**src/rtl/tcp_tx_scheduler_if.sv**
```systemverilog
// Connection-side TX mux control bundle: requests and shared-path handshakes in,
// one-hot grant, abort pulse and statistics out.
interface tcp_tx_scheduler_if #(
  parameter int NUM_REQ = 8,
  parameter int CNT_W   = 16
);
  localparam int IDX_W = (NUM_REQ > 1) ? $clog2(NUM_REQ) : 1;

  logic               enable;
  logic [NUM_REQ-1:0] req;
  logic [NUM_REQ-1:0] grant;
  logic               grant_valid;
  logic [IDX_W-1:0]   grant_idx;
  logic               hdr_valid;
  logic               hdr_ready;
  logic               tvalid;
  logic               tready;
  logic               tlast;
  logic               abort;
  logic [CNT_W-1:0]   pkt_count;
  logic [CNT_W-1:0]   timeout_count;

  modport master (
    input  enable, req, hdr_valid, hdr_ready, tvalid, tready, tlast,
    output grant, grant_valid, grant_idx, abort, pkt_count, timeout_count
  );

  modport slave (
    output enable, req, hdr_valid, hdr_ready, tvalid, tready, tlast,
    input  grant, grant_valid, grant_idx, abort, pkt_count, timeout_count
  );
endinterface

```
**src/rtl/tcp_tx_scheduler.sv**
```systemverilog
// Packet-level round-robin scheduler for the shared TCP TX IP path: one grant per
// IP packet (header then payload to tlast), with a watchdog that revokes stalled grants.
module tcp_tx_scheduler #(
  parameter int NUM_REQ        = 8,
  parameter int TIMEOUT_CYCLES = 4096,
  parameter int CNT_W          = 16
) (
  input  logic                  i_clk,
  input  logic                  i_rst,
  tcp_tx_scheduler_if.master    bus
);
  localparam int IDX_W = (NUM_REQ > 1) ? $clog2(NUM_REQ) : 1;
  localparam int WD_W  = (TIMEOUT_CYCLES > 2) ? $clog2(TIMEOUT_CYCLES) : 1;
  localparam logic [WD_W-1:0] WD_LAST = WD_W'(TIMEOUT_CYCLES - 1);

  typedef enum logic [1:0] {IDLE, HDR, PAYLOAD, RELEASE} state_t;

  state_t               state_reg, state_next;
  logic [NUM_REQ-1:0]   grant_reg, grant_next;
  logic [IDX_W-1:0]     idx_reg, idx_next;
  logic [IDX_W-1:0]     last_reg, last_next;
  logic [WD_W-1:0]      wd_reg, wd_next;
  logic                 abort_reg, abort_next;
  logic [CNT_W-1:0]     pkt_reg, pkt_next;
  logic [CNT_W-1:0]     to_reg, to_next;

  logic [NUM_REQ-1:0]   above_last;
  logic [NUM_REQ-1:0]   req_hi;
  logic [NUM_REQ-1:0]   pick_src;
  logic [NUM_REQ-1:0]   pick_onehot;
  logic [IDX_W-1:0]     pick_idx;

  logic hdr_hs;
  logic beat;
  logic wd_expired;

  // Round robin: prefer requesters above the last grant, otherwise wrap to the lowest.
  generate
    for (genvar gi = 0; gi < NUM_REQ; gi++) begin : g_pick
      assign above_last[gi]  = (IDX_W'(gi) > last_reg);
      assign pick_onehot[gi] = (pick_idx == IDX_W'(gi));
    end
  endgenerate

  assign req_hi   = bus.req & above_last;
  assign pick_src = (|req_hi) ? req_hi : bus.req;

  always_comb begin
    pick_idx = '0;
    for (int k = NUM_REQ - 1; k >= 0; k--) begin
      if (pick_src[k]) pick_idx = IDX_W'(k);
    end
  end

  assign hdr_hs     = bus.hdr_valid && bus.hdr_ready;
  assign beat       = bus.tvalid && bus.tready;
  assign wd_expired = (wd_reg == WD_LAST);

  always_ff @(posedge i_clk) begin
    if (i_rst) begin
      state_reg <= IDLE;
      grant_reg <= '0;
      idx_reg   <= '0;
      last_reg  <= IDX_W'(NUM_REQ - 1);
      wd_reg    <= '0;
      abort_reg <= 1'b0;
      pkt_reg   <= '0;
      to_reg    <= '0;
    end else begin
      state_reg <= state_next;
      grant_reg <= grant_next;
      idx_reg   <= idx_next;
      last_reg  <= last_next;
      wd_reg    <= wd_next;
      abort_reg <= abort_next;
      pkt_reg   <= pkt_next;
      to_reg    <= to_next;
    end
  end

  always_comb begin
    state_next = state_reg;
    grant_next = grant_reg;
    idx_next   = idx_reg;
    last_next  = last_reg;
    wd_next    = wd_reg;
    abort_next = 1'b0;
    pkt_next   = pkt_reg;
    to_next    = to_reg;

    unique case (state_reg)
      IDLE: begin
        if (bus.enable && (|bus.req)) begin
          grant_next = pick_onehot;
          idx_next   = pick_idx;
          last_next  = pick_idx;
          wd_next    = '0;
          state_next = HDR;
        end
      end

      HDR: begin
        if (hdr_hs) begin
          wd_next    = '0;
          state_next = PAYLOAD;
        end else if (wd_expired) begin
          grant_next = '0;
          abort_next = 1'b1;
          state_next = RELEASE;
          if (to_reg != {CNT_W{1'b1}}) to_next = to_reg + CNT_W'(1);
        end else begin
          wd_next = wd_reg + WD_W'(1);
        end
      end

      PAYLOAD: begin
        // A beat in the watchdog's final cycle counts as progress, so tlast beats timeout.
        if (beat) begin
          wd_next = '0;
          if (bus.tlast) begin
            grant_next = '0;
            pkt_next   = pkt_reg + CNT_W'(1);
            state_next = RELEASE;
          end
        end else if (wd_expired) begin
          grant_next = '0;
          abort_next = 1'b1;
          state_next = RELEASE;
          if (to_reg != {CNT_W{1'b1}}) to_next = to_reg + CNT_W'(1);
        end else begin
          wd_next = wd_reg + WD_W'(1);
        end
      end

      RELEASE: begin
        state_next = IDLE;
      end

      default: begin
        state_next = IDLE;
        grant_next = '0;
      end
    endcase
  end

  assign bus.grant         = grant_reg;
  assign bus.grant_valid   = |grant_reg;
  assign bus.grant_idx     = idx_reg;
  assign bus.abort         = abort_reg;
  assign bus.pkt_count     = pkt_reg;
  assign bus.timeout_count = to_reg;
endmodule

```
**src/flat_wrapper.sv**
```systemverilog
// flat-port wrapper written by rule: the top's interface ports become plain ports
module tcp_tx_scheduler_flat 
#(
  parameter int NUM_REQ        = 8,
  parameter int TIMEOUT_CYCLES = 4096,
  parameter int CNT_W          = 16
)
  (i_clk, i_rst, bus_enable, bus_req, bus_hdr_valid, bus_hdr_ready, bus_tvalid, bus_tready, bus_tlast, bus_grant, bus_grant_valid, bus_grant_idx, bus_abort, bus_pkt_count, bus_timeout_count);
  tcp_tx_scheduler_if #(.NUM_REQ(NUM_REQ), .CNT_W(CNT_W)) bus_i ();
  input  logic i_clk;
  input  logic i_rst;
  input wire logic [$bits(bus_i.enable)-1:0] bus_enable;
  input wire logic [$bits(bus_i.req)-1:0] bus_req;
  input wire logic [$bits(bus_i.hdr_valid)-1:0] bus_hdr_valid;
  input wire logic [$bits(bus_i.hdr_ready)-1:0] bus_hdr_ready;
  input wire logic [$bits(bus_i.tvalid)-1:0] bus_tvalid;
  input wire logic [$bits(bus_i.tready)-1:0] bus_tready;
  input wire logic [$bits(bus_i.tlast)-1:0] bus_tlast;
  output wire logic [$bits(bus_i.grant)-1:0] bus_grant;
  output wire logic [$bits(bus_i.grant_valid)-1:0] bus_grant_valid;
  output wire logic [$bits(bus_i.grant_idx)-1:0] bus_grant_idx;
  output wire logic [$bits(bus_i.abort)-1:0] bus_abort;
  output wire logic [$bits(bus_i.pkt_count)-1:0] bus_pkt_count;
  output wire logic [$bits(bus_i.timeout_count)-1:0] bus_timeout_count;
  assign bus_i.enable = bus_enable;
  assign bus_i.req = bus_req;
  assign bus_i.hdr_valid = bus_hdr_valid;
  assign bus_i.hdr_ready = bus_hdr_ready;
  assign bus_i.tvalid = bus_tvalid;
  assign bus_i.tready = bus_tready;
  assign bus_i.tlast = bus_tlast;
  assign bus_grant = bus_i.grant;
  assign bus_grant_valid = bus_i.grant_valid;
  assign bus_grant_idx = bus_i.grant_idx;
  assign bus_abort = bus_i.abort;
  assign bus_pkt_count = bus_i.pkt_count;
  assign bus_timeout_count = bus_i.timeout_count;
  tcp_tx_scheduler #(.NUM_REQ(NUM_REQ), .TIMEOUT_CYCLES(TIMEOUT_CYCLES), .CNT_W(CNT_W)) u_core (.i_clk(i_clk), .i_rst(i_rst), .bus(bus_i));
endmodule
```
**config.mk**
```make
export PLATFORM = ihp-sg13g2
export DESIGN_NAME = tcp_tx_scheduler_flat
export DESIGN_NICKNAME = d
export VERILOG_FILES = /design/src/rtl/tcp_tx_scheduler_if.sv /design/src/rtl/tcp_tx_scheduler.sv /design/src/flat_wrapper.sv
export SDC_FILE = /design/constraint.sdc
export NUM_CORES = 1
export LEC_CHECK = 0
export BUFFER_PORTS_ARGS = -buffer_cell sg13g2_buf_2
export CAP_MARGIN = 15
export CORE_MARGIN = 24
export CORE_UTILIZATION = 61
export CTS_CLUSTER_SIZE = 7
export DETAILED_ROUTE_END_ITERATION = 10
export PLACE_DENSITY = 0.87
export SYNTH_ARGS = -nofsm -noshare
export SYNTH_HDL_FRONTEND = slang
export SYNTH_SLANG_ARGS = --single-unit
```
**constraint.sdc**
```tcl
create_clock -name i_clk -period 4.4 [get_ports i_clk]
set_clock_uncertainty 0.1 [all_clocks]
set_input_delay 0.44 -clock i_clk [delete_from_list [all_inputs] [get_ports i_clk]]
set_output_delay 0.44 -clock i_clk [all_outputs]
set_load 0.01 [all_outputs]
```
Word-level counts from Yosys, hierarchy flattened
Cells that the tools add are included.
- memories: 0
- bits in latches: 0
- register bits: 61
- ROM bits: 0
- RAM bits: 0
- output and inout bits: 45
- logic and storage cells: 86
- input bits: 16
- div/mod/pow operators: 0
- shift-type cells: 0
- $mul: 0
- $add $sub $neg: 3
- order comparisons: 7
- reductions and logical operators: 16
- bitwise logic cells: 1
- equality and inequality tests: 16
- muxes and demuxes: 35
- operator list (operator ; count):
    $mux W16 ; 4
    $mux W12 ; 4
    $mux W8 ; 6
    $pmux W12 S3 ; 1
    $add A16 B1 Y16 const B ; 2
    $pmux W16 S2 ; 1
    $mux W3 ; 8
    $pmux W8 S3 ; 1
    $reduce_or A8 Y1 ; 3
    $ne A16 B16 Y1 const B ; 1
    $add A12 B1 Y12 const B ; 1
    $eq A12 B12 Y1 const B ; 1
    $eq A3 B3 Y1 const B ; 4
    $gt A3 B3 Y1 const A ; 4
    $mux W2 ; 5
    $and A8 B8 Y8 ; 1
    $pmux W2 S4 ; 1
    $eq A3 B2 Y1 const B ; 2
    $gt A2 B3 Y1 const A ; 2
    $reduce_and A2 Y1 ; 3
    $reduce_and A3 Y1 ; 2
    $eq A2 B2 Y1 const B ; 2
    $ne A2 B2 Y1 const B ; 2
    $reduce_and A4 Y1 ; 1
    other kinds (12) ; 16

Longest topological paths before layout
Gate-level depths: netlist (run 1).
- depth after elaboration: 15
- mapped depth: 10
- depth with buffers taken out: 7

Worst setup path before layout (run 1)
Ideal clock, no wire load.
- path kind: input port to flip-flop
- start: input port bus_tlast
- end: register u_core.pkt_reg[13] (netlist: u_core.bus.pkt_count[13])
- library setup time: 0.122 ns
- buffers on the path: 0
- path slack: 2.658 ns
- arrival time: 1.520 ns
- cell stages on the path: 7
- required time: 4.178 ns
- path through: nand3b_1 -> nor4_2 -> nand4_1 -> nor3_2 -> nand4_1 -> xor2_1 -> nor2_1
- cells in the longest elaborated chain, start to end: 1
- ends and longest elaborated chain (element ; RTL line ; text):
    from (decl) ; flat_wrapper.sv:18 ; input wire logic [$bits(bus_i.tlast)-1:0] bus_tlast;
    $reduce_and A3 Y1 (no source line) ; -- ;
    to (signal assigned) ; tcp_tx_scheduler.sv:76 ; pkt_reg <= pkt_next;
    to (decl) ; tcp_tx_scheduler.sv:24 ; logic [CNT_W-1:0] pkt_reg, pkt_next;
No other way between the ends.
A chain may end at the register's enable or synchronous reset.

==> reports/results.md, run 1 <==
| Item | Reported |
| --- | --- |
| Total via count in the routed design | 3085 |
| CTS H-tree depth | 4 |
| Top cell type's share of synthesized area | 48.7% |
| Clock tree from TritonCTS | done |
| Reg-to-reg endpoint | u_core.wd_reg[3] |
| GRT Residual Overflow | 0 |
| Largest net degree at the start of global routing | 17 |
| Total of flip-flops plus latches after synthesis | 61 |
| Minimum period implied by the final worst setup slack | 2.25 ns |
| Port bufs | 60 |
| Area of combinational cells with multiple inputs | 2870 µm² |
| Die Footprint | 22000 µm² |
| Path depth of the worst reg2reg path | 11 |
| Share of the synthesized area in compound gates (AO/OA/AOI/OAI) | 12.4% |
| Highest cell delay on the worst timing path | 0.26 ns |
| Post-Syn Area | 6140 µm² |
| Total clock buffers created by CTS | 17 |
| Worst IR drop on VDD | 2510 µV |
| Metal4 routed wirelength | 317 µm |
| Dominant combinational cell family by area after synthesis | simple AND/OR/NAND/NOR gates |
| Post-detailed-route count of antenna-violating nets | 0 |
| CP Launch Type | flip-flop |
| Maximum fanout count along the critical path | 8 |
| Area growth from synthesis to layout | 22.3% |
| Hold Path Class | reg -> reg |
| Worst setup path endpoint | u_core.wd_reg[3] |
| Run status | complete, but fails checks |
| Total count of hold-check failures in the final report | 0 |
| Number of design-rule violations left by the first detailed-router iteration | 267 |
| Least-Margin Pin Slew | 0.478 ns |
| Setup TNS | 0 ns |
| Worst skew pair latency | 0.33 ns |
| Unique masters post-synth | 32 |
| Max frequency | 0.445 GHz |
| Total power density per cell area | 176 nW/µm² |
| Chip width | 148 µm |
| Ratio of routed vias to standard cells | 5.78 |
| WHS Path Cells | 2 |
| Total of fill cells in the finished design | 400 |
| Number of buffers between clock root and the deepest sink | 2 |
| Share of synthesized area spent on multiplexers | 0.296% |
| Tcrit/Tclk final | 51.1% |
| Row count | 25 |
| Setup slack, reg-to-reg | 2.15 ns |
| Required time reported for the critical path endpoint | 4.49 ns |
| Final HPWL DP | 9100 µm |
| Post-Syn Area per Cell | 15.5 µm² |
| Top layer used by detailed routing | Metal5 |
| Cell accounting for the most synthesized area | sg13g2_dfrbpq_1 |
| Tap cell count | 0 |
| Most common cell type on the critical path | sg13g2_buf_1 |
| Cells after Synth | 395 |
| Synth top area cells | sg13g2_dfrbpq_1, sg13g2_nor2_1, sg13g2_nand2_1 |
| Primary flip-flop cell chosen by synthesis mapping | sg13g2_dfrbpq_1 |
| Max-slew headroom | 81.0% |
| Simple-gate portion of the synthesized area | 27.0% |
| GR Util All Layers | 7.59% |
| Violated checks | max-fanout violations |
| Critical path origin | u_core.last_reg[1] |
| Standard cell with the maximum stage delay on the critical path | sg13g2_a221oi_1 |
| Data arrival time of the worst path | 2.33 ns |
| Number of buffers added to fix hold violations after cts | 0 |
| Final RePlAce weighted congestion | 0.512 |
| Count of clock tree sinks | 61 |
| Seq/Total Area, Yosys | 48.7% |
| Number of max-fanout violations in the final report | 1 |
| Via count of the first global-routing pass | 3073 |
| Worst setup EP type | flip-flop |
| Final setup fails | 0 |
| Diode insertion count for antenna repair | 0 |
| Count of synthesis-stage warnings from yosys | 1 |
| Total area of sequential cells | 2990 µm² |
| Most frequently used cell type in the post-synthesis netlist | sg13g2_dfrbpq_1 |
| Average wire per standard cell | 21.9 µm |
| Boundary Pins | 61 |
| Final net count | 549 |
| DP Cell Count | 514 |
| Commonest cells in the synthesized netlist | sg13g2_dfrbpq_1, sg13g2_nor2_1, sg13g2_nand2_1 |
| Share of cells above drive strength 1 | 15.4% |
| P_leak | 0.163 µW |
| Cells along the critical path | buf_1 -> nand2_1 -> a221oi_1 -> or4_1 -> o21ai_1 -> a21oi_2 -> buf_1 -> buf_1 -> buf_1 -> nand4_1 -> a221oi_1 |
| First-pass DRT Iterations | 4 |
| Wire length of the first global-routing pass | 19100 µm |
| RSZ-0062 raised after global routing | no |
| Number of post-CTS setup repair buffers | 0 |
| Count of non-filler cells in the finished layout | 534 |
| Number of antenna violations at the first check in global routing | 0 |
| Source of the worst register-to-register timing path | u_core.last_reg[1] |
| Worst-path clk slew | 0.03 ns |
| Clock root buffer | sg13g2_buf_4 |
| Number of slew-limit violations in the final report | 0 |
| DIE HEIGHT | 148 µm |
| Drc violations | 0 |
| Initial standard-cell utilization of the core | 65.0% |
| Metal3 wire len | 4730 µm |
| Std-Cell Core Area | 9430 µm² |
| Routed length on Metal2 | 6640 µm |
| Total wire length after detailed routing | 11700 µm |
| Quantity of gates resized following cts | 0 |
| Worst Path Class, Setup | reg -> reg |
| Synthesized-area fraction occupied by xor and xnor cells | 7.10% |
| Max-capacitance violation count | 0 |
worst min path at each step:
| stage | endpoint | slack [ns] | start |
|---|---|---|---|
| global placement | u_core.bus.grant[4] | 0.18 | u_core.bus.grant[4] |
| detailed placement | u_core.bus.grant[1] | 0.19 | u_core.bus.grant[1] |
| floorplan | u_core.wd_reg[3] | 0.18 | u_core.wd_reg[3] |
| finish | u_core.bus.grant[1] | 0.20 | u_core.bus.grant[1] |
| CTS | u_core.bus.grant[1] | 0.20 | u_core.bus.grant[1] |
| global route | u_core.bus.grant[3] | 0.22 | u_core.bus.grant[3] |
power by group:
| group | switching, µW | internal [µW] |
|---|---|---|
| Sequential | 8.94 | 767 |
| Combinational | 78.8 | 42.3 |
| Clock | 152 | 275 |
worst max-delay path, delay by kind of cell, from the launching register on:
kind,cells,cell delay (ns)
buffers and inverters,4,0.70
AOI/OAI and AO/OA,4,0.63
and+or+nand+nor,3,0.49
DFF,1,0.19
kinds of logic after synthesis:
logic type	Yosys count
buffers and inverters	42
xor gates and xnor gates	30
muxes	1
and+or+nand+nor	186
DFF	61
AOI/OAI and AO/OA	74
other	1
placed cells by master (no fill, tap or decap), types with 2 or more instances in the layout:
| cell type | n |
|---|---|
| sg13g2_dfrbpq_1 | 61 |
| sg13g2_tiehi | 61 |
| sg13g2_buf_2 | 60 |
| sg13g2_nor2_1 | 52 |
| sg13g2_nand2_1 | 45 |
| sg13g2_o21ai_1 | 34 |
| sg13g2_inv_1 | 28 |
| sg13g2_nand3_1 | 22 |
| sg13g2_xor2_1 | 22 |
| sg13g2_a21oi_1 | 19 |
| sg13g2_nand4_1 | 17 |
| sg13g2_buf_8 | 16 |
| sg13g2_buf_1 | 16 |
| sg13g2_nor2b_1 | 11 |
| sg13g2_a221oi_1 | 11 |
| sg13g2_and2_1 | 9 |
| sg13g2_xnor2_1 | 8 |
| sg13g2_and4_1 | 7 |
| sg13g2_nor3_1 | 5 |
| sg13g2_a21o_1 | 5 |
| sg13g2_nand3b_1 | 4 |
| sg13g2_a22oi_1 | 4 |
| sg13g2_nor4_1 | 3 |
| sg13g2_and3_1 | 3 |
| sg13g2_nor4_2 | 2 |
metal layers:
metal	track usage (%)	up-vias
Metal4	0.231	4
Metal5	0	-
Metal1	-	1626
Metal2	20.3	1403
Metal3	11.0	52
metrics by stage:
stage	hold WS [ns]	power, µW	setup WS (ns)	cell area (µm²)	utilization [%]
6_report	0.196	1320	2.15	7510	79.6
5_1_grt	0.216	1370	1.94	7510	79.6
4_1_cts	0.198	1330	2.20	7510	79.6
3_5_place_dp	0.189	900	2.15	7100	75.2
3_3_place_gp	0.183	896	2.26	7100	75.2
2_1_floorplan	0.181	862	2.66	6570	-
cell type report:
class / instances / share of cell area [%]
Multi-Input combinational cell: 291 / 38.2
Clock inverter: 3 / 0.218
Sequential cell: 61 / 39.8
Timing Repair Buffer: 76 / 8.80
Inverter: 25 / 1.81
Tie cell: 61 / 5.90
Clock buffer: 17 / 5.22
Note: power is estimated with default switching activity, not from simulation.
==> inputs of run 2 (changes only) <==
--- a/config.mk
+++ b/config.mk
@@ -8,10 +8,10 @@
 export BUFFER_PORTS_ARGS = -buffer_cell sg13g2_buf_2
 export CAP_MARGIN = 15
 export CORE_MARGIN = 24
-export CORE_UTILIZATION = 61
+export CORE_UTILIZATION = 51
 export CTS_CLUSTER_SIZE = 7
 export DETAILED_ROUTE_END_ITERATION = 10
-export PLACE_DENSITY = 0.87
+export PLACE_DENSITY = 0.78
 export SYNTH_ARGS = -nofsm -noshare
 export SYNTH_HDL_FRONTEND = slang
 export SYNTH_SLANG_ARGS = --single-unit
==> constraint.sdc (replaced) <==
create_clock -name i_clk -period 1.85 [get_ports i_clk]
set_clock_uncertainty 0.1 [all_clocks]
set_input_delay 0.185 -clock i_clk [delete_from_list [all_inputs] [get_ports i_clk]]
set_output_delay 0.185 -clock i_clk [all_outputs]
set_load 0.01 [all_outputs]
==> run 2 against run 1 <==
Clock power increased by 140%; largest cell class unchanged; critical path depth decreased by 3; cell area increased by 2.0%; the flow still finishes with violations (max-fanout violations); sequential power increased by 140%; setup slack got worse by 2.0 ns; count of clock-buffer cells in the layout unchanged.
==> reports/results.md, run 2 (synthesis gave the netlist of run 1 again) <==
| Item | Reported | Delta |
| --- | --- | --- |
| Run status | complete, but fails checks | unchanged |
| Violated checks | max-fanout violations | unchanged |
| Routed length on Metal2 | 6710 µm | was 6640 µm |
| Max-slew headroom | 86.9% | was 81.0% |
| Setup slack after layout | 0.129 ns | was 2.15 ns |
| Final RePlAce weighted congestion | 0.488 | was 0.512 |
| Die Footprint | 24900 µm² | was 22000 µm² |
| Worst IR drop on VDD | 3190 µV | was 2510 µV |
| Final net count | 568 | was 549 |
| Max frequency | 0.581 GHz | was 0.445 GHz |
| Portion of total power attributed to the clock network | 32.3% | about the same |
| DP Cell Count | 522 | was 514 |
| Metal3 wire len | 4850 µm | was 4730 µm |
| Dpl ws | 0.0678 ns | was 2.15 ns |
| DIE HEIGHT | 158 µm | was 148 µm |
| Final setup fails | 0 | unchanged |
| Reg-to-reg endpoint | u_core.wd_reg[6] | was u_core.wd_reg[3] |
| Number of buffers between clock root and the deepest sink | 2 | unchanged |
| Switching pwr | 583 µW | was 240 µW |
| Setup TNS | 0 ns | unchanged |
| Row count | 28 | was 25 |
| Total count of hold-check failures in the final report | 0 | unchanged |
| Max-capacitance violation count | 0 | unchanged |
| Via count of the first global-routing pass | 3123 | was 3073 |
| Wire length of the first global-routing pass | 19700 µm | was 19100 µm |
| Pint | 2590 µW | was 1080 µW |
| Total of fill cells in the finished design | 610 | was 400 |
| Top library cells by usage in the layout, fill and taps aside | sg13g2_buf_2, sg13g2_dfrbpq_1, sg13g2_tiehi | was sg13g2_dfrbpq_1, sg13g2_tiehi, sg13g2_buf_2 |
| Source of the worst register-to-register timing path | u_core.last_reg[1] | unchanged |
| Count of non-filler cells in the finished layout | 553 | was 534 |
| Switching share of total power | 18.4% | was 18.1% |
| GRT Residual Overflow | 0 | unchanged |
| Total power density per cell area | 414 nW/µm² | was 176 nW/µm² |
| Metal4 routed wirelength | 527 µm | was 317 µm |
| Minimum period implied by the final worst setup slack | 1.72 ns | was 2.25 ns |
| Total wire length after detailed routing | 12100 µm | was 11700 µm |
| Share of cells above drive strength 1 | 15.9% | was 15.4% |
| Total via count in the routed design | 3172 | was 3085 |
| Area growth from synthesis to layout | 24.7% | was 22.3% |
| Chip width | 158 µm | was 148 µm |
| Path depth of the worst reg2reg path | 8 | was 11 |
| Worst skew pair latency | 0.33 ns | about the same |
| WHS Path Cells | 5 | was 2 |
| Setup slack, reg-to-reg | 0.13 ns | was 2.15 ns |
| Clock tree from TritonCTS | done | unchanged |
| Initial standard-cell utilization of the core | 53.0% | was 65.0% |
| Diode insertion count for antenna repair | 0 | unchanged |
| Power share of the combinational group | 9.5% | was 9.1% |
| Number of design-rule violations left by the first detailed-router iteration | 271 | was 267 |
| Least-Margin Pin Slew | 0.329 ns | was 0.478 ns |
| Final HPWL DP | 9660 µm | was 9100 µm |
| Tcrit/Tclk final | 93.1% | was 51.1% |
| Number of slew-limit violations in the final report | 0 | unchanged |
| Drc violations | 0 | unchanged |
| Most common cell after layout, fill and taps aside | sg13g2_buf_2 |  |
| P_leak | 0.275 µW | was 0.163 µW |
| CP Launch Type | flip-flop | unchanged |
| Cell area reported after detailed placement | 7160 µm² | was 7100 µm² |
| Port bufs | 60 | unchanged |
| GR Util All Layers | 6.97% | was 7.59% |
| Worst-path clk slew | 0.03 ns | about the same |
| Post-detailed-route count of antenna-violating nets | 0 | unchanged |
| Clock root buffer | sg13g2_buf_4 | unchanged |
| Average wire per standard cell | 21.9 µm | about the same |
| CTS H-tree depth | 4 | unchanged |
| First-pass DRT Iterations | 4 | unchanged |
| Count of clock tree sinks | 61 | unchanged |
| Maximum fanout count along the critical path | 7 | was 8 |
| Number of max-fanout violations in the final report | 1 | unchanged |
| Worst setup EP type | flip-flop | unchanged |
| Required time reported for the critical path endpoint | 1.93 ns | was 4.49 ns |
| Hold Path Class | in -> reg | was reg -> reg |
| Boundary Pins | 61 | unchanged |
| Data arrival time of the worst path | 1.80 ns | was 2.33 ns |
| Final design area excluding fillers | 7650 µm² | was 7510 µm² |
| Tap cell count | 0 | unchanged |
| Largest net degree at the start of global routing | 17 | unchanged |
| Worst Path Class, Setup | reg -> reg | unchanged |
| Relative contribution of sequential cells to total power | 58.2% | was 58.6% |
| Number of antenna violations at the first check in global routing | 0 | unchanged |
| Worst Hold Path EP | u_core.bus.pkt_count[1] | was u_core.bus.grant[1] |
| Ratio of routed vias to standard cells | 5.74 | was 5.78 |
| Std-Cell Core Area | 11600 µm² | was 9430 µm² |
| Startpoint of the tightest hold check path | bus_tvalid | was u_core.bus.grant[1] |
| Total clock buffers created by CTS | 17 | unchanged |
-- run 2: worst max-delay path, stage by stage, from the launching register on --
cell and delay (ns):
sg13g2_dfrbpq_1 0.25, sg13g2_nand2_1 0.15, sg13g2_a221oi_1 0.23, sg13g2_or4_1 0.17, sg13g2_o21ai_1 0.11, sg13g2_a21oi_2 0.15
sg13g2_buf_2 0.15, sg13g2_nand4_1 0.12, sg13g2_a221oi_1 0.15
-- run 2: timing repair --
item / in CTS / in global routing
gates resized for setup: 0 / 4
hold buffers: 0 / 0
setup buffers: 0 / 11
endpoints found under the hold margin: 0 / 0
setup endpoints to repair: 0 / 20
-- run 2: area by class of cell --
type	count	area (µm²)	area share [%]
Clock inverter	3	16.3	0.213
Clock buffer	17	392	5.12
Tie cell	61	443	5.78
Timing Repair Buffer	95	806	10.5
Sequential cell	61	2990	39.0
Inverter	25	138	1.80
Multi-Input combinational cell	291	2870	37.5
-- run 2: layer usage --
| layer | vias up | share of wire, % | track usage (%) |
|---|---|---|---|
| Metal4 | 0 | 4.4 | 0.186 |
| Metal2 | 1391 | 56 | 18.9 |
| Metal1 | 1665 | - | - |
| Metal5 | - | 0 | 0 |
| Metal3 | 116 | 40 | 9.85 |
-- run 2: worst max-delay path by stage --
stage                                    from                  endpoint  slack [ns]  depth (start not counted)
after floorplan           u_core.state_reg[0]  u_core.bus.pkt_count[13]        0.31                          7
after global placement             bus_req[6]          u_core.wd_reg[6]        0.16                          9
after detailed placement   u_core.last_reg[2]          u_core.wd_reg[6]        0.07                          8
after CTS                  u_core.last_reg[2]          u_core.wd_reg[6]        0.04                          8
after global routing       u_core.last_reg[1]          u_core.wd_reg[5]       -0.02                          9
final                      u_core.last_reg[1]          u_core.wd_reg[6]        0.13                          8
-- run 2: power groups by stage --
stage / clock network, µW / logic, µW / registers, µW
3_3_place_gp: 0 / 276 / 1860
5_1_grt: 1110 / 337 / 1850
4_1_cts: 1050 / 286 / 1850
6_report: 1020 / 301 / 1850
2_1_floorplan: 0 / 192 / 1860
3_5_place_dp: 0 / 284 / 1860
-- run 2: per-stage QoR --
| step | power (µW) | hold slack, ns | util, % |
|---|---|---|---|
| floorplan | 2050 | 0.181 | - |
| global placement | 2140 | 0.184 | 61.8 |
| detailed placement | 2150 | 0.190 | 61.8 |
| CTS | 3180 | 0.0725 | 65.3 |
| global route | 3300 | 0.0825 | 66.1 |
| finish | 3170 | 0.0772 | 66.1 |
==> inputs of run 3 (changes only) <==
--- a/config.mk
+++ b/config.mk
@@ -5,6 +5,7 @@
 export SDC_FILE = /design/constraint.sdc
 export NUM_CORES = 1
 export LEC_CHECK = 0
+export ABC_CLOCK_PERIOD_IN_PS = 1850
 export BUFFER_PORTS_ARGS = -buffer_cell sg13g2_buf_2
 export CAP_MARGIN = 15
 export CORE_MARGIN = 24
@@ -12,6 +13,8 @@
 export CTS_CLUSTER_SIZE = 7
 export DETAILED_ROUTE_END_ITERATION = 10
 export PLACE_DENSITY = 0.78
+export RECOVER_POWER = 25
 export SYNTH_ARGS = -nofsm -noshare
 export SYNTH_HDL_FRONTEND = slang
 export SYNTH_SLANG_ARGS = --single-unit
+export TNS_END_PERCENT = 50
==> run 3 against run 2 <==
The flow still finishes with violations (max-fanout violations); final cell count down 0.54%; count of clock-buffer cells in the layout unchanged; via count down 0.88%; clock power about the same; sequential share of layout area up 0.34 points; setup slack better by 0.0053 ns; hold slack about the same; non-clock buffer count down 3; sequential power about the same; first-iteration DRC count up 7.7%; register-to-register slack about the same; critical endpoint unchanged.
==> reports/results.md, run 3 (synthesis gave the netlist of run 1 again) <==
| Item | Reported | Delta |
| --- | --- | --- |
| Worst IR drop on VDD | 4550 µV | was 3190 µV |
| P_leak | 0.275 µW | about the same |
| Worst setup EP type | flip-flop | unchanged |
| Final HPWL DP | 9660 µm | unchanged |
| Via count of the first global-routing pass | 3123 | unchanged |
| Worst skew pair latency | 0.33 ns | about the same |
| Total count of hold-check failures in the final report | 0 | unchanged |
| Total of fill cells in the finished design | 625 | was 610 |
| Average wire per standard cell | 21.9 µm | about the same |
| GRT Residual Overflow | 0 | unchanged |
| Bufs and invs on worst path | 1 | unchanged |
| Total power density per cell area | 417 nW/µm² | was 414 nW/µm² |
| Clock tree from TritonCTS | done | unchanged |
| Share of cells above drive strength 1 | 11.6% | was 15.9% |
| Global routing Metal4 resource utilization | 0.186% | unchanged |
| Worst setup path endpoint | u_core.wd_reg[6] | unchanged |
| Max-slew headroom | 87.1% | was 86.9% |
| DIE HEIGHT | 158 µm | unchanged |
| Die Footprint | 24900 µm² | unchanged |
| Largest net degree at the start of global routing | 17 | unchanged |
| Setup TNS | 0 ns | unchanged |
| Final net count | 565 | was 568 |
| Total clock buffers created by CTS | 17 | unchanged |
| Total via count in the routed design | 3144 | was 3172 |
| Std-Cell Core Area | 11600 µm² | unchanged |
| Source of the worst register-to-register timing path | u_core.last_reg[1] | unchanged |
| Drc violations | 0 | unchanged |
| Initial standard-cell utilization of the core | 53.0% | unchanged |
| Final RePlAce weighted congestion | 0.488 | unchanged |
| Reg-to-reg endpoint | u_core.wd_reg[6] | unchanged |
| Path depth of the worst reg2reg path | 8 | unchanged |
| Highest cell delay on the worst timing path | 0.25 ns | about the same |
| CP Launch Type | flip-flop | unchanged |
| Worst Path Class, Setup | reg -> reg | unchanged |
| Most common cell type on the critical path | sg13g2_a221oi_1 | unchanged |
| Ratio of routed vias to standard cells | 5.72 | was 5.74 |
| Worst-path clk slew | 0.03 ns | about the same |
| Critical path origin | u_core.last_reg[1] | unchanged |
| Max-capacitance violation count | 0 | unchanged |
| Clock root buffer | sg13g2_buf_4 | unchanged |
| Tcrit/Tclk final | 92.8% | was 93.1% |
| Total stage count of the critical path | 8 | unchanged |
| Number of slew-limit violations in the final report | 0 | unchanged |
| Number of buffers between clock root and the deepest sink | 2 | unchanged |
| Row count | 28 | unchanged |
| Setup slack, reg-to-reg | 0.13 ns | about the same |
| Max frequency | 0.583 GHz | was 0.581 GHz |
| Number of max-fanout violations in the final report | 1 | unchanged |
| Tap cell count | 0 | unchanged |
| Final setup fails | 0 | unchanged |
| Boundary Pins | 61 | unchanged |
| Chip width | 158 µm | unchanged |
| Port bufs | 60 | unchanged |
| Number of design-rule violations left by the first detailed-router iteration | 292 | was 271 |
| Data arrival time of the worst path | 1.80 ns | about the same |
| Least-Margin Pin Slew | 0.322 ns | was 0.329 ns |
| Wire length of the first global-routing pass | 19700 µm | unchanged |
| GR Util All Layers | 6.97% | unchanged |
| First-pass DRT Iterations | 4 | unchanged |
| Busiest layer in global routing | Metal2 | unchanged |
| Metal3 routing resource usage after global routing | 9.85% | unchanged |
| Total wire length after detailed routing | 12000 µm | was 12100 µm |
| Post-detailed-route count of antenna-violating nets | 0 | unchanged |
| Crit-path leading delay family | compound AO/OA/AOI/OAI gates | unchanged |
| Hold Path Class | in -> reg | unchanged |
| Number of antenna violations at the first check in global routing | 0 | unchanged |
| Cells along the critical path | nand2_1 -> a221oi_1 -> or4_1 -> o21ai_1 -> a21oi_2 -> buf_2 -> nand4_1 -> a221oi_1 | unchanged |
| Diode insertion count for antenna repair | 0 | unchanged |
| Minimum period implied by the final worst setup slack | 1.72 ns | about the same |
| CTS H-tree depth | 4 | unchanged |
| Violated checks | max-fanout violations | unchanged |
| Maximum fanout count along the critical path | 7 | unchanged |
| WHS Path Cells | 5 | unchanged |
| RSZ-0062 raised after global routing | yes |  |
| Startpoint of the tightest hold check path | bus_tvalid | unchanged |
| Final worst hold slack | 0.0771 ns | was 0.0772 ns |
| Top library cells by usage in the layout, fill and taps aside | sg13g2_dfrbpq_1, sg13g2_tiehi, sg13g2_nor2_1, sg13g2_buf_1, sg13g2_nand2_1 | was sg13g2_buf_2, sg13g2_dfrbpq_1, sg13g2_tiehi |
| Run status | complete, but fails checks | unchanged |
| Metal2 track utilization from global routing | 18.9% | unchanged |
| Required time reported for the critical path endpoint | 1.93 ns | about the same |
| Standard cell with the maximum stage delay on the critical path | sg13g2_dfrbpq_1 | unchanged |
| Count of clock tree sinks | 61 | unchanged |
| Number of buffers added to fix hold violations after cts | 0 | unchanged |
| Area growth from synthesis to layout | 23.7% | was 24.7% |
[run 3: power breakdown]
part	internal [µW]	total, µW	switching, µW
Clock	655	1020	369
Sequential	1820	1850	22.1
Combinational	106	297	191
[run 3: repair_timing]
item	in CTS	in global routing
setup endpoints to repair	0	20
setup buffers	0	8
gates resized for setup	0	4
[run 3: routing by layer]
metal	vias to the layer above	wire [µm]
Metal5	-	1
Metal4	2	528
Metal3	112	4820
Metal2	1372	6680
Metal1	1658	-
[run 3: worst min-delay path by stage]
stage                                    endpoint  slack (ns)
after detailed placement      u_core.bus.grant[1]        0.19
after global placement        u_core.bus.grant[3]        0.18
after global routing      u_core.bus.pkt_count[1]        0.08
after CTS                 u_core.bus.pkt_count[1]        0.07
after floorplan                  u_core.wd_reg[3]        0.18
final                     u_core.bus.pkt_count[1]        0.08
[run 3: area by class of cell]
class	count	area, µm²	area share, %
tie	61	443	5.83
sequential	61	2990	39.4
inverter	25	138	1.82
clock buffer	17	392	5.16
multi-input combinational	291	2870	37.8
clock inverter	3	16.3	0.215
timing repair buffer	92	740	9.75
[run 3: stage by stage]
step / cell area [µm²] / utilization [%] / power, µW / cells / setup slack, ns
2_1_floorplan: 6570 / - / 2050 / 455 / 0.312
3_3_place_gp: 7160 / 61.8 / 2140 / 522 / 0.162
3_5_place_dp: 7160 / 61.8 / 2150 / 522 / 0.0678
4_1_cts: 7560 / 65.3 / 3180 / 542 / 0.0399
5_1_grt: 7590 / 65.5 / 3300 / 550 / -0.0320
6_report: 7590 / 65.5 / 3170 / 550 / 0.134
[run 3: tightest hold or removal path, stage by stage]
cell,delay (ns)
sg13g2_buf_2,0.06
sg13g2_nand3_1,0.06
sg13g2_nor2_1,0.06
sg13g2_xnor2_1,0.07
sg13g2_nor2_1,0.03
